==> src/rtl/sid_bus_queue_if.sv <==
// SPI-byte input and SID write-bus output bundle for sid_bus_queue.
// The slave modport is the queue itself. The master modport is whatever feeds it and observes it.
interface sid_bus_queue_if #(
    parameter int LVL_W = 5
);
    logic [7:0]       iSpiData;
    logic             iSpiRecv;
    logic             iClkEn;
    logic             oWE;
    logic [4:0]       oAddr;
    logic [7:0]       oDataW;
    logic [LVL_W-1:0] oLevel;
    logic             oOverflow;
    logic             oFrameErr;

    modport master (
        output iSpiData, iSpiRecv, iClkEn,
        input  oWE, oAddr, oDataW, oLevel, oOverflow, oFrameErr
    );

    modport slave (
        input  iSpiData, iSpiRecv, iClkEn,
        output oWE, oAddr, oDataW, oLevel, oOverflow, oFrameErr
    );
endinterface

==> src/rtl/sid_bus_queue.sv <==
// Decodes two-byte SPI writes into SID register writes and queues them in a FIFO.
// The queue issues at most one write per SID clock enable.
module sid_bus_queue #(
    parameter int DEPTH = 16,
    parameter int LVL_W = 5
) (
    input  logic            clk,
    input  logic            rst,
    sid_bus_queue_if.slave  bus
);
    localparam int AW = $clog2(DEPTH);

    if (DEPTH < 2 || (1 << AW) != DEPTH || LVL_W != AW + 1) begin : g_param_chk
        $error("sid_bus_queue: DEPTH must be a power of two >= 2 and LVL_W = log2(DEPTH)+1");
    end

    typedef struct packed {
        logic [4:0] addr;
        logic [7:0] data;
    } entry_t;

    entry_t           mem [DEPTH];
    entry_t           wr_entry;
    logic [AW-1:0]    wr_ptr, rd_ptr;
    logic [LVL_W-1:0] level;

    logic       hdr_valid;
    logic [4:0] hdr_addr;
    logic [1:0] hdr_msb;

    logic is_hdr, is_data, push_req, empty, full, pop, push, drop, frame_err;

    logic       we_q, ovf_q, ferr_q;
    logic [4:0] addr_q;
    logic [7:0] data_q;

    // Pop is decided on the level before this cycle's push.
    // A byte landing in an empty FIFO therefore waits for the next enable.
    always_comb begin
        is_hdr    = bus.iSpiRecv & bus.iSpiData[7];
        is_data   = bus.iSpiRecv & ~bus.iSpiData[7];
        push_req  = is_data & hdr_valid;
        frame_err = is_data & ~hdr_valid;
        empty     = (level == '0);
        full      = (level == LVL_W'(DEPTH));
        pop       = bus.iClkEn & ~empty;
        push      = push_req & (~full | pop);
        drop      = push_req & full & ~pop;
        wr_entry  = '{addr: hdr_addr, data: {hdr_msb, bus.iSpiData[5:0]}};
    end

    always_ff @(posedge clk) begin
        if (rst) begin
            hdr_valid <= 1'b0;
            hdr_addr  <= '0;
            hdr_msb   <= '0;
        end else if (is_hdr) begin
            hdr_valid <= 1'b1;
            hdr_addr  <= bus.iSpiData[6:2];
            hdr_msb   <= bus.iSpiData[1:0];
        end
    end

    always_ff @(posedge clk) begin
        if (rst) begin
            wr_ptr <= '0;
            rd_ptr <= '0;
            level  <= '0;
        end else begin
            if (push) wr_ptr <= wr_ptr + AW'(1);
            if (pop)  rd_ptr <= rd_ptr + AW'(1);
            case ({push, pop})
                2'b10:   level <= level + LVL_W'(1);
                2'b01:   level <= level - LVL_W'(1);
                default: level <= level;
            endcase
        end
    end

    always_ff @(posedge clk) begin
        if (push && !rst) mem[wr_ptr] <= wr_entry;
    end

    // The output registers hold the last popped entry until the next pop.
    always_ff @(posedge clk) begin
        if (rst) begin
            we_q   <= 1'b0;
            addr_q <= '0;
            data_q <= '0;
        end else begin
            we_q <= pop;
            if (pop) begin
                addr_q <= mem[rd_ptr].addr;
                data_q <= mem[rd_ptr].data;
            end
        end
    end

    always_ff @(posedge clk) begin
        if (rst) begin
            ovf_q  <= 1'b0;
            ferr_q <= 1'b0;
        end else begin
            if (drop)      ovf_q  <= 1'b1;
            if (frame_err) ferr_q <= 1'b1;
        end
    end

    assign bus.oWE       = we_q;
    assign bus.oAddr     = addr_q;
    assign bus.oDataW    = data_q;
    assign bus.oLevel    = level;
    assign bus.oOverflow = ovf_q;
    assign bus.oFrameErr = ferr_q;
endmodule

==> src/flat_wrapper.sv <==
// flat-port wrapper written by rule: the top's interface ports become plain ports
module sid_bus_queue_flat 
#(
    parameter int DEPTH = 16,
    parameter int LVL_W = 5
)
  (clk, rst, bus_iSpiData, bus_iSpiRecv, bus_iClkEn, bus_oWE, bus_oAddr, bus_oDataW, bus_oLevel, bus_oOverflow, bus_oFrameErr);
  sid_bus_queue_if #(.LVL_W(LVL_W)) bus_i ();
  input  logic clk;
  input  logic rst;
  input wire logic [$bits(bus_i.iSpiData)-1:0] bus_iSpiData;
  input wire logic [$bits(bus_i.iSpiRecv)-1:0] bus_iSpiRecv;
  input wire logic [$bits(bus_i.iClkEn)-1:0] bus_iClkEn;
  output wire logic [$bits(bus_i.oWE)-1:0] bus_oWE;
  output wire logic [$bits(bus_i.oAddr)-1:0] bus_oAddr;
  output wire logic [$bits(bus_i.oDataW)-1:0] bus_oDataW;
  output wire logic [$bits(bus_i.oLevel)-1:0] bus_oLevel;
  output wire logic [$bits(bus_i.oOverflow)-1:0] bus_oOverflow;
  output wire logic [$bits(bus_i.oFrameErr)-1:0] bus_oFrameErr;
  assign bus_i.iSpiData = bus_iSpiData;
  assign bus_i.iSpiRecv = bus_iSpiRecv;
  assign bus_i.iClkEn = bus_iClkEn;
  assign bus_oWE = bus_i.oWE;
  assign bus_oAddr = bus_i.oAddr;
  assign bus_oDataW = bus_i.oDataW;
  assign bus_oLevel = bus_i.oLevel;
  assign bus_oOverflow = bus_i.oOverflow;
  assign bus_oFrameErr = bus_i.oFrameErr;
  sid_bus_queue #(.DEPTH(DEPTH), .LVL_W(LVL_W)) u_core (.clk(clk), .rst(rst), .bus(bus_i));
endmodule
==> config.mk <==
export PLATFORM = asap7
export DESIGN_NAME = sid_bus_queue_flat
export DESIGN_NICKNAME = d
export VERILOG_FILES = /design/src/rtl/sid_bus_queue_if.sv /design/src/rtl/sid_bus_queue.sv /design/src/flat_wrapper.sv
export SDC_FILE = /design/constraint.sdc
export NUM_CORES = 1
export LEC_CHECK = 0
export ABC_AREA = 1
export BUFFER_PORTS_ARGS = -buffer_cell BUFx2_ASAP7_75t_R
export CAP_MARGIN = 20
export CORE_UTILIZATION = 57
export CORNER = BC
export DETAILED_ROUTE_END_ITERATION = 7
export PLACE_DENSITY = 0.79
export RECOVER_POWER = 100
export REMOVE_ABC_BUFFERS = 1
export SLEW_MARGIN = 20
export SYNTH_ARGS = -nofsm -noshare
export SYNTH_HDL_FRONTEND = slang
export SYNTH_SLANG_ARGS = --single-unit
==> constraint.sdc <==
# times in ps, capacitances in fF
create_clock -name clk -period 240 [get_ports clk]
set_input_delay 12 -clock clk [delete_from_list [all_inputs] [get_ports clk]]
set_output_delay 12 -clock clk [all_outputs]
set_load 10 [all_outputs]
Word-level counts from Yosys, hierarchy flattened
Memories as Yosys holds them, arrays and structs flattened. A register that Yosys moved wholly into a read port is not among the register bits.
Cells that the tools add are included.
{"block": "op_classes", "add_sub_neg": 4, "n_mul": 0, "div": 0, "n_lt_le_gt_ge": 0, "n_eq_ne": 3, "shifts": 0, "muxes": 3, "bitwise": 14, "reduce_logical": 4}
{"operator": "one-hot mux 5 bit (2 select lines)", "n": 1}
{"operator": "adder 4 x 1 -> 4 bit (second input constant)", "n": 2}
{"operator": "AND 1 bit", "n": 8}
{"operator": "adder 5 x 1 -> 5 bit (second input constant)", "n": 1}
{"operator": "equality test 5 bit (second input constant)", "n": 1}
{"operator": "logical NOT 5 bit", "n": 1}
{"operator": "inverter 1 bit", "n": 5}
{"operator": "subtractor 5 x 1 -> 5 bit (second input constant)", "n": 1}
{"operator": "equality test 2 x 1 -> 1 bit (second input constant)", "n": 1}
{"operator": "equality test 2 bit (second input constant)", "n": 1}
{"operator": "two-way mux 1 bit", "n": 2}
{"operator": "nonzero test 2 bit", "n": 1}
{"operator": "logical AND 1 bit", "n": 1}
{"operator": "logical NOT 1 bit", "n": 1}
{"operator": "OR 1 bit", "n": 1}
{"block": "totals", "reg_bits": 24, "latch_bits": 0, "mem_bits_rw": 208, "mem_bits_ro": 0, "inputBits": 12, "output_inout_bits": 21, "elab_cells": 38, "mem_count": 1}
{"memory": "u_core.mem", "depth": 16, "width": 13, "rd": 1, "rd_clocked_by_memory_dff": 1, "wr": 1, "line_no": "sid_bus_queue.sv:22", "rtl": "entry_t mem [DEPTH];"}

Logic depth before layout (Yosys ltp)
Gate-level depths: netlist of the first run.
{"block": "logic_depth", "ltp_word": 8, "depth_mapped": 12, "ltp_nobuf": 12}

Least setup slack after synthesis of the first run
No wires, ideal clock.
{"block": "synth_path", "path_kind": "register to register", "start": "reg u_core.level[3], in the netlist u_core.bus.oLevel[3]", "end": "reg u_core.level[3], in the netlist u_core.bus.oLevel[3]", "setup_ps": 15.4, "t_arrival_ps": 238.5, "t_required_ps": 224.6, "setup_slack_ps": -13.9, "path_stages_with_launch": 12, "n_path_buf": 0, "period_less_slack_ps": 253.9, "path_cell_list": "DFFHQNx1 > NAND2x2 > NOR2x2 > AOI211x1 > FAx1 > INVx1 > FAx1 > INVx1 > NAND2x1 > OAI21x1 > AND2x2 > NOR2x1"}
{"block": "synth_via", "elab_chain_len": 7, "word_cells_on_any_way": 13, "cone_classes": "2 x add/sub; 3 x eq/ne; 1 x mux; 5 x bitwise; 2 x reduce/logical"}
{"item": "from (decl)", "line_no": "sid_bus_queue.sv:25", "rtl": "logic [LVL_W-1:0] level;"}
{"item": "from (signal assigned)", "line_no": "sid_bus_queue.sv:73", "rtl": "2'b10: level <= level + LVL_W'(1);"}
{"item": "from (signal assigned)", "line_no": "sid_bus_queue.sv:74", "rtl": "2'b01: level <= level - LVL_W'(1);"}
{"item": "from (signal assigned)", "line_no": "sid_bus_queue.sv:75", "rtl": "default: level <= level;"}
{"item": "logical NOT 5 bit", "line_no": "sid_bus_queue.sv:44", "rtl": "empty = (level == '0);"}
{"item": "inverter 1 bit", "line_no": "sid_bus_queue.sv:46", "rtl": "pop = bus.iClkEn & ~empty;"}
{"item": "AND 1 bit", "line_no": "sid_bus_queue.sv:46"}
{"item": "OR 1 bit", "line_no": "sid_bus_queue.sv:47", "rtl": "push = push_req & (~full | pop);"}
{"item": "AND 1 bit", "line_no": "sid_bus_queue.sv:47"}
{"item": "equality test 2 x 1 -> 1 bit / equality test 2 bit (equally long branches)", "line_no": "sid_bus_queue.sv:72", "rtl": "case ({push, pop})"}
{"item": "one-hot mux 5 bit (2 select lines) / nonzero test 2 bit (equally long branches)"}
Parallel ways exist; a longest one is shown, timed or not.
A chain may end at the register's enable or synchronous reset.

Final worst setup path of the first run
{"block": "layout_path", "start": "reg u_core.level[1], in the netlist u_core.bus.oLevel[1]", "end": "mem u_core.mem[10][2] in the netlist's numbering"}
{"block": "layout_via", "elab_chain_len": 8, "word_cells_on_any_way": 10, "cone_classes": "1 x eq/ne; 2 x mux; 5 x bitwise; 2 x reduce/logical"}
{"item": "logical NOT 5 bit", "line_no": "sid_bus_queue.sv:44"}
{"item": "inverter 1 bit", "line_no": "sid_bus_queue.sv:46"}
{"item": "AND 1 bit", "line_no": "sid_bus_queue.sv:46"}
{"item": "OR 1 bit *", "line_no": "sid_bus_queue.sv:47"}
{"item": "AND 1 bit *", "line_no": "sid_bus_queue.sv:47"}
{"item": "logical AND 1 bit *", "line_no": "sid_bus_queue.sv:81", "rtl": "if (push && !rst) mem[wr_ptr] <= wr_entry;"}
{"item": "two-way mux 1 bit *", "line_no": "sid_bus_queue.sv:81"}
{"item": "two-way mux 1 bit (implied by the code) *", "line_no": "sid_bus_queue.sv:81"}
{"item": "to (decl)", "line_no": "sid_bus_queue.sv:22"}
Every way passes the cells marked *; elsewhere a longest branch is shown, timed or not.

==> qor.csv, run 1 <==
metric,value,unit
area_growth_syn_to_layout,6.889,%
layout_common_cells,"NOR2x1, AOI21x1, DFFHQNx1",
powerDensity,20800,nW/um2
regToRegStartpoint,u_core.bus.oLevel[1],
layout_commonest_cell,NOR2x1,
grt_usage,0.1180,
wl_per_cell,2.287,um
critPathArrivalTime,300,ps
grt_remaining_overflow,0,
crit_path_end_kind,flip-flop,
cp_data_required_time,306,ps
cts_tree,built,
grt_pass1_vias,12910,
grt_pass1_wl,6829,um
rsz0062_at_grt,no,
p_leak,142.4,nW
seq_area_frac_synth,0.3431,
fin_cells,1903,
worstHoldPathCells,6,
synth_cell_types,29,
critPathKind,flip-flop to flip-flop,
coreArea,360.3,um2
fillers,1845,
gp_congestion,0.5735,
path_max_fanout,12,
vias,14000,
routed_wl,4353,um
hold_end,u_core.mem[8][5],
ir_drop,0.006982,V
slew_violations,0,
clockBufferDepth,3,
total_power,4.630,mW
synth_area,208.2,um2
clock_latency,76,ps
fin_crit_sh,0.9744,
first_pass_iters,4,
first_iter_violations,254,
regArea,71.44,um2
wl_m2,1605,um
n_antenna_cell,0,
drive_gt1_frac,0.2229,
yosysWarnings,1,
cts_num_sinks,245,
post_cts_resize_count,0,
drcViolationCount,0,
dp_cells,1801,
wl_m3,2171,um
fin_nets,1764,
dr_wl_m4,504,um
pin_count,33,
ys_seq_elements,245,
grt_max_degree,48,
cts_htree_levels,1,
syn-instance-count,1679,
cp.buffers_inverters,1,
slowest_stage,DFFHQNx1,
die_x,21.11,um
port_buffers,32,
min_period,233.9,ps
viasPerCell,7.355,
start_util,0.5780,
min-delay-start,bus_iSpiData[5],
critPathMaxStageDelay,41,ps
worst_pin_slew,98.73,ps
dp_hpwl,2871,um
finalSetupTns,0,ps
hold_viol_final,0,
fin_skew,5.698,ps
cts_buffers,29,
max_freq,4276,MHz
cp_top_family,simple AND/OR/NAND/NOR gates,
worstPathCellList,"NAND2x1, NOR2x2, AOI21x1, NAND2x2, NOR2x2, NAND2x1, BUFx3, NOR2x1, NOR2x1",
start_kind,flip-flop,
r2r-end,u_core.mem[10][2],
rrSetupSlack,6,ps
die_h,21.11,um
reg2reg_depth,9,
hp-class,input pin to flip-flop,
placementRows,70,
setup_viol,0,
die_area,445.8,um2
status,finished clean,
clkTransAtPathRegs,13,ps
maxCapViolations,0,
ant_nets,0,
cts-root-buf,BUFx4,
syn_avg_cell_area,0.1240,um2
slew_headroom,0.6915,
multi_input_area,115.9,um2
==> cells by family (layout without fill, tap and decap cells) <==
logic type	after synthesis	in the layout	synth area share
simple gates	589	589	0.2930
compound gates	491	491	0.2611
buf+inv	352	436	0.1008
flops	245	245	0.3431
fa+ha+maj	2	2	0.001961
==> layer usage <==
metal,GRT usage,up-vias,share of wire
M4,0.01799,84,0.12
M1,-,5428,-
M2,0.2915,7736,0.37
M7,0,-,0
M3,0.2452,746,0.50
M6,0,0,0.00069
M5,0.01604,2,0.016
==> worst max-delay path by stage <==
stage                                 to                 start  slack [ps]  cells past startpoint
floorplan           u_core.bus.oDataW[2]      u_core.rd_ptr[0]        -565                      8
global placement    u_core.bus.oLevel[3]  u_core.bus.oLevel[2]           8                     11
detailed placement  u_core.bus.oLevel[3]  u_core.bus.oLevel[2]           5                     11
CTS                 u_core.bus.oLevel[3]  u_core.bus.oLevel[2]           8                     11
global route           u_core.mem[10][2]  u_core.bus.oLevel[1]         0.5                      9
finish                 u_core.mem[10][2]  u_core.bus.oLevel[1]           6                      9
==> cell type report <==
cell class | count | area share
Clock buffer | 44 | 0.03026
Inverter | 220 | 0.04336
Multi-Input combinational cell | 1082 | 0.5206
Sequential cell | 245 | 0.3210
Tap cell | 140 | 0.01834
Timing Repair Buffer | 172 | 0.06649
==> registers in the layout, summed over array words and instances, names as in the netlist <==
name / cells
u_core.hdr_valid: 1
u_core.mem: 208
u_core.bus.oFrameErr: 1
u_core.rd_ptr: 4
u_core.bus.oLevel: 5
u_core.bus.oDataW: 8
u_core.wr_ptr: 4
u_core.hdr_addr: 5
u_core.bus.oOverflow: 1
u_core.bus.oAddr: 5
u_core.bus.oWE: 1
u_core.hdr_msb: 2
==> Yosys cell counts <==
cell type | number | area, um2
NOR2x1 | 311 | 27.21
AOI21x1 | 260 | 30.33
DFFHQNx1 | 245 | 71.44
INVx1 | 219 | 9.579
NAND2x1 | 110 | 9.623
BUFx2 | 88 | 6.415
OA21x2 | 87 | 8.879
AO21x1 | 68 | 5.949
OAI21x1 | 67 | 7.815
NOR2x2 | 66 | 9.623
NOR3x1 | 53 | 8.500
BUFx3 | 32 | 2.799
OR4x1 | 13 | 1.327
NAND3x1 | 11 | 1.764
NAND2x2 | 10 | 1.458
AND2x2 | 9 | 0.7873
BUFx6f | 6 | 0.8748
AOI211x1 | 4 | 0.6998
AOI22x1 | 4 | 0.5832
BUFx12f | 4 | 1.050
AND3x1 | 3 | 0.2624
FAx1 | 2 | 0.4082
BUFx4 | 1 | 0.1021
BUFx4f | 1 | 0.1166
INVx2 | 1 | 0.05832
NAND3x2 | 1 | 0.2916
OA211x2 | 1 | 0.1166
OR2x2 | 1 | 0.08748
OR3x1 | 1 | 0.08748
==> power breakdown <==
part	switching, mW	internal [mW]	leakage [nW]	total (mW)
Sequential	0.0745	1.73	38.2	1.80
Clock	0.558	0.700	5.70	1.26
Combinational	1.03	0.545	98.5	1.57
==> tightest hold or removal path, delay by kind of cell <==
kind / cells / cell delay, ps
buf+inv: 4 / 54
simple gates: 2 / 21
==> stage by stage <==
step,area (um2),worst slack [ps],utilization,hold WS [ps]
after CTS,222.1,8.065,0.6165,0.2108
after global placement,211.9,8.206,0.5881,30.21
after detailed placement,211.9,5.220,0.5881,30.31
final,222.6,6.142,0.6178,1.280
after floorplan,196.9,-564.9,-,6.734
after global routing,222.6,0.4556,0.6178,2.470
==> repair_timing <==
action,4_1_cts,5_1_grt
endpoints found under the hold margin,139,1
setup endpoints to repair,0,15
hold buffers,48,1
setup buffers,0,9
Power figures use the tool's default switching activity.
==> run 2: changes to the inputs <==
CORE_MARGIN = 2   (was default)
==> run 2 against run 1 <==
  * Sequential power about the same
  * Register-to-register slack got worse by 2 ps
  * Sequential share of layout area about the same
  * Critical endpoint is now u_core.mem[12][3]
==> qor.csv, run 2 (synthesis gave the netlist of run 1 again) <==
metric,value,unit
min_period,235.5,ps
clkTransAtPathRegs,13,ps
ir_drop,0.007957,V
layout_common_cells,"NOR2x1, AOI21x1, DFFHQNx1",
die_h,23.11,um
drive_gt1_frac,0.2243,
grt_max_degree,42,
area_growth_syn_to_layout,6.952,%
ant_nets,0,
die_area,534.2,um2
clock_latency,75,ps
min-delay-start,bus_iSpiData[0],
n_antenna_cell,0,
drcViolationCount,0,
fin_skew,5.694,ps
viasPerCell,7.316,
total_power,4.650,mW
grt_remaining_overflow,0,
grt_pass1_wl,6841,um
holdWs,2.870,ps
worst_pin_slew,123.1,ps
setup_viol,0,
regMostFlops,u_core.mem,
clockBufferDepth,3,
critPathMaxStageDelay,46,ps
critPathArrivalTime,300,ps
max_freq,4246,MHz
wl_m3,2241,um
rsz0062_at_grt,no,
cts-root-buf,BUFx4,
maxCapViolations,0,
vias,14040,
critPathKind,flip-flop to flip-flop,
cts_buffers,29,
placementRows,70,
setup_ws,4.471,ps
routed_wl,4378,um
cp_data_required_time,305,ps
cts_tree,built,
start_kind,flip-flop,
wl_m2,1562,um
dp_hpwl,2875,um
die_x,23.11,um
coreArea,359.3,um2
slew_violations,0,
status,finished clean,
crit_path_end_kind,flip-flop,
slew_headroom,0.6154,
p_leak,142.4,nW
path_max_fanout,34,
layout_commonest_cell,NOR2x1,
largest_reg_flops,208,
pin_count,33,
fin_nets,1771,
hold_viol_final,0,
cts_htree_levels,1,
dr_wl_m4,485,um
design_area,222.7,um2
wl_per_cell,2.281,um
port_buffers,32,
post_cts_resize_count,0,
worstPathCellList,"NAND2x2, NOR2x2, AOI21x1, BUFx2, NAND3x2, BUFx6f, OA21x2, NOR2x1",
first_pass_iters,4,
hp-class,input pin to flip-flop,
slowest_stage,DFFHQNx1,
first_iter_violations,189,
place_ws,4.365,ps
powerDensity,20880,nW/um2
cts_num_sinks,245,
fin_crit_sh,0.9814,
grt_usage,0.09861,
gp_congestion,0.5902,
grt_pass1_vias,12750,
regToRegStartpoint,u_core.bus.oLevel[2],
place_area,211.9,um2
crit_start,u_core.bus.oLevel[2],
start_util,0.5796,
run 2: cell count changes in the layout (fill, tap and decap cells not counted), sizes merged:
cell / before / now
BUF: 216 / 232
run 2: path summary, 6_finish.rpt:
| kind | to | slack, ps | cells past startpoint |
|---|---|---|---|
| max | u_core.mem[12][3] | 4 | 8 |
| min | u_core.mem[7][0] | 3 | 7 |
| max reg2reg | u_core.mem[12][3] | 4 | 8 |
| min reg2reg | u_core.mem[7][1] | 43 | 2 |
run 2: metal layers:
layer,global-route usage,share of wire,vias up
M1,-,-,5451
M5,0.01452,0.020,0
M6,0,0,0
M2,0.2325,0.36,7683
M3,0.2106,0.51,815
M4,0.01603,0.11,91
M7,0,0,-
run 2: where the power goes:
group / internal, mW / switching, mW
clock: 0.710 / 0.562
sequential: 1.73 / 0.0792
combinational: 0.544 / 1.03
total: 2.98 / 1.67
run 2: what timing repair did:
action,in CTS,in global routing
hold buffers,55,0
setup endpoints to repair,0,19
setup buffers,0,8
hold endpoints to repair,121,0
run 2: through the flow:
step | setup TNS, ps | util | instances
after global routing | 0 | 0.6199 | 1919
after global placement | 0 | 0.5899 | 1803
after floorplan | -36153 | - | 1547
final | 0 | 0.6199 | 1919
after CTS | 0 | 0.6209 | 1911
after detailed placement | 0 | 0.5899 | 1803
run 2: worst max-delay path, delay by kind of cell (launching register included):
family | cells | cell delay (ps)
DFF | 1 | 46
buffers and inverters | 2 | 58
and+or+nand+nor | 4 | 58
AOI/OAI and AO/OA | 2 | 43
run 2: layout make-up:
class                      instances  area (um2)
fill                            1857       136.5
multi-input combinational       1082       115.2
sequential                       245       71.47
timing repair buffer             179       15.18
inverter                         220       9.652
clock buffer                      53       7.100
tap                              140       4.082
==> run 3: changes to the inputs <==
clock period = 193 ps   (was 240 ps; I/O delays follow)
==> run 3 against run 2 <==
  * The run now ends with setup timing unresolved
  * Non-clock buffer count increased by 98
  * Sequential share of layout area is 2.5 points lower
  * Via count grew 3.5%
  * Critical path type unchanged
  * Critical endpoint is now u_core.mem[11][12]
  * Largest power group is now combinational logic
==> qor.csv, run 3 (synthesis gave the netlist of run 1 again) <==
metric,value,unit
min-delay-start,bus_iSpiRecv,
dp_cells,1886,
wl_per_cell,2.273,um
grt_usage,0.09959,
status,"finished, violations left",
critPathArrivalTime,283,ps
cts_buffers,29,
routed_wl,4577,um
die_x,23.11,um
port_buffers,32,
setup_ws,-27.00,ps
slew_violations,0,
grt_pass1_wl,6990,um
wl_m2,1601,um
path_max_fanout,7,
viasPerCell,7.214,
worstPathCellList,"NAND2x1, NOR2x2, BUFx6f, AOI21x1, NAND2x2, NOR2x2, NAND2x2, BUFx6f, NOR2x2, NOR2x1",
first_iter_violations,156,
grt_max_degree,28,
min_period,220.0,ps
drive_gt1_frac,0.3036,
worst_pin_slew,110.6,ps
coreArea,359.3,um2
cts-root-buf,BUFx4,
design_area,241.9,um2
start_kind,flip-flop,
critPathKind,flip-flop to flip-flop,
reg2reg_depth,10,
n_antenna_cell,0,
place_ws,-33.73,ps
cp_data_required_time,256,ps
vias,14530,
hp-class,input pin to flip-flop,
critPathMaxStageDelay,41,ps
die_area,534.2,um2
cp.buffers_inverters,2,
cts_tree,built,
fin_crit_sh,1.140,
grtUsagem3,0.2094,
p_leak,171.2,nW
crit_path_end_kind,flip-flop,
finalSetupTns,-3911,ps
rrSetupSlack,-27,ps
largest_reg_flops,208,
gr-usage-m2,0.2369,
layout_common_cells,"NOR2x1, AOI21x1, DFFHQNx1",
fin_cells,2014,
cts_htree_levels,1,
ir_drop,0.008629,V
pin_count,33,
grt_pass1_vias,13400,
hold_viol_final,0,
ant_nets,0,
clock_latency,74,ps
rsz0062_at_grt,yes,
slew_headroom,0.6545,
wl_m3,2306,um
top_usage_layer,M2,
clkTransAtPathRegs,12,ps
drcViolationCount,0,
cp_top_family,simple AND/OR/NAND/NOR gates,
hold_end,u_core.bus.oFrameErr,
crit_top_cell,NOR2x2,
fin_skew,4.794,ps
dp_hpwl,3121,um
regMostFlops,u_core.mem,
holdWs,3.505,ps
violations,setup timing,
area_growth_syn_to_layout,16.15,%
grt_remaining_overflow,0,
slowest_stage,DFFHQNx1,
start_util,0.5796,
max_freq,4545,MHz
placementRows,70,
gp_congestion,0.5911,
fin_nets,1869,
place_area,222.2,um2
worstHoldPathCells,7,
first_pass_iters,4,
clockBufferDepth,3,
dr_wl_m4,580,um
cts_num_sinks,245,
powerDensity,25560,nW/um2
setup_viol,215,
maxCapViolations,0,
r2r-end,u_core.mem[11][12],
die_h,23.11,um
use_m4,0.01870,
regToRegStartpoint,u_core.bus.oLevel[0],
run 3: cell types whose count changed in the layout (fill, tap and decap cells not counted), sizes merged:
cell	previous run	this run
BUF	232	327
run 3: worst max-delay path by stage:
stage | startpoint | end | slack, ps | depth (start not counted)
after floorplan | u_core.rd_ptr[0] | u_core.bus.oDataW[2] | -612 | 8
after global placement | u_core.bus.oLevel[3] | u_core.bus.oLevel[3] | -31 | 11
after detailed placement | u_core.bus.oLevel[3] | u_core.bus.oLevel[3] | -34 | 11
after CTS | u_core.bus.oLevel[3] | u_core.mem[7][6] | -23 | 10
after global routing | u_core.bus.oLevel[0] | u_core.bus.oLevel[3] | -32 | 11
final | u_core.bus.oLevel[0] | u_core.mem[11][12] | -27 | 10
run 3: metrics by stage:
stage | power, mW | utilization
finish | 6.182 | 0.6733
global route | 6.326 | 0.6733
CTS | 5.973 | 0.6547
detailed placement | 4.418 | 0.6184
global placement | 4.403 | 0.6184
floorplan | 3.734 | -
run 3: area by class of cell:
type                    instances  area [um2]
clock buffers                  50       6.765
repair buffers                277       30.33
fillers                      1680       117.4
multi-input cells            1082       119.4
flip-flops and latches        245       71.49
inverters                     220       9.769
well taps                     140       4.082
run 3: worst min-delay path, stage by stage:
cell	delay (ps)
BUFx2	10
BUFx2	13
BUFx2	13
NAND2x1	10
BUFx3	13
NOR2x1	5
OA21x2	16
run 3: repair_timing:
action,in CTS,in global routing
endpoints found under the hold margin,122,0
endpoints found under the setup margin,218,233
setup buffers,15,15
resized for setup,40,98
pin swaps,9,29
hold buffers,41,0
cloned,2,8
run 3: power by group:
| group | internal, mW | switching [mW] | leakage (nW) | total, mW |
|---|---|---|---|---|
| Combinational | 1.01 | 1.40 | 127 | 2.40 |
| Clock | 0.842 | 0.692 | 5.50 | 1.53 |
| Sequential | 2.15 | 0.0966 | 38.3 | 2.25 |
run 3: layer usage:
layer	up-vias	share of wire
M1	5642	-
M6	0	0
M2	7870	0.35
M5	0	0.019
M4	111	0.13
M7	-	0
M3	905	0.50
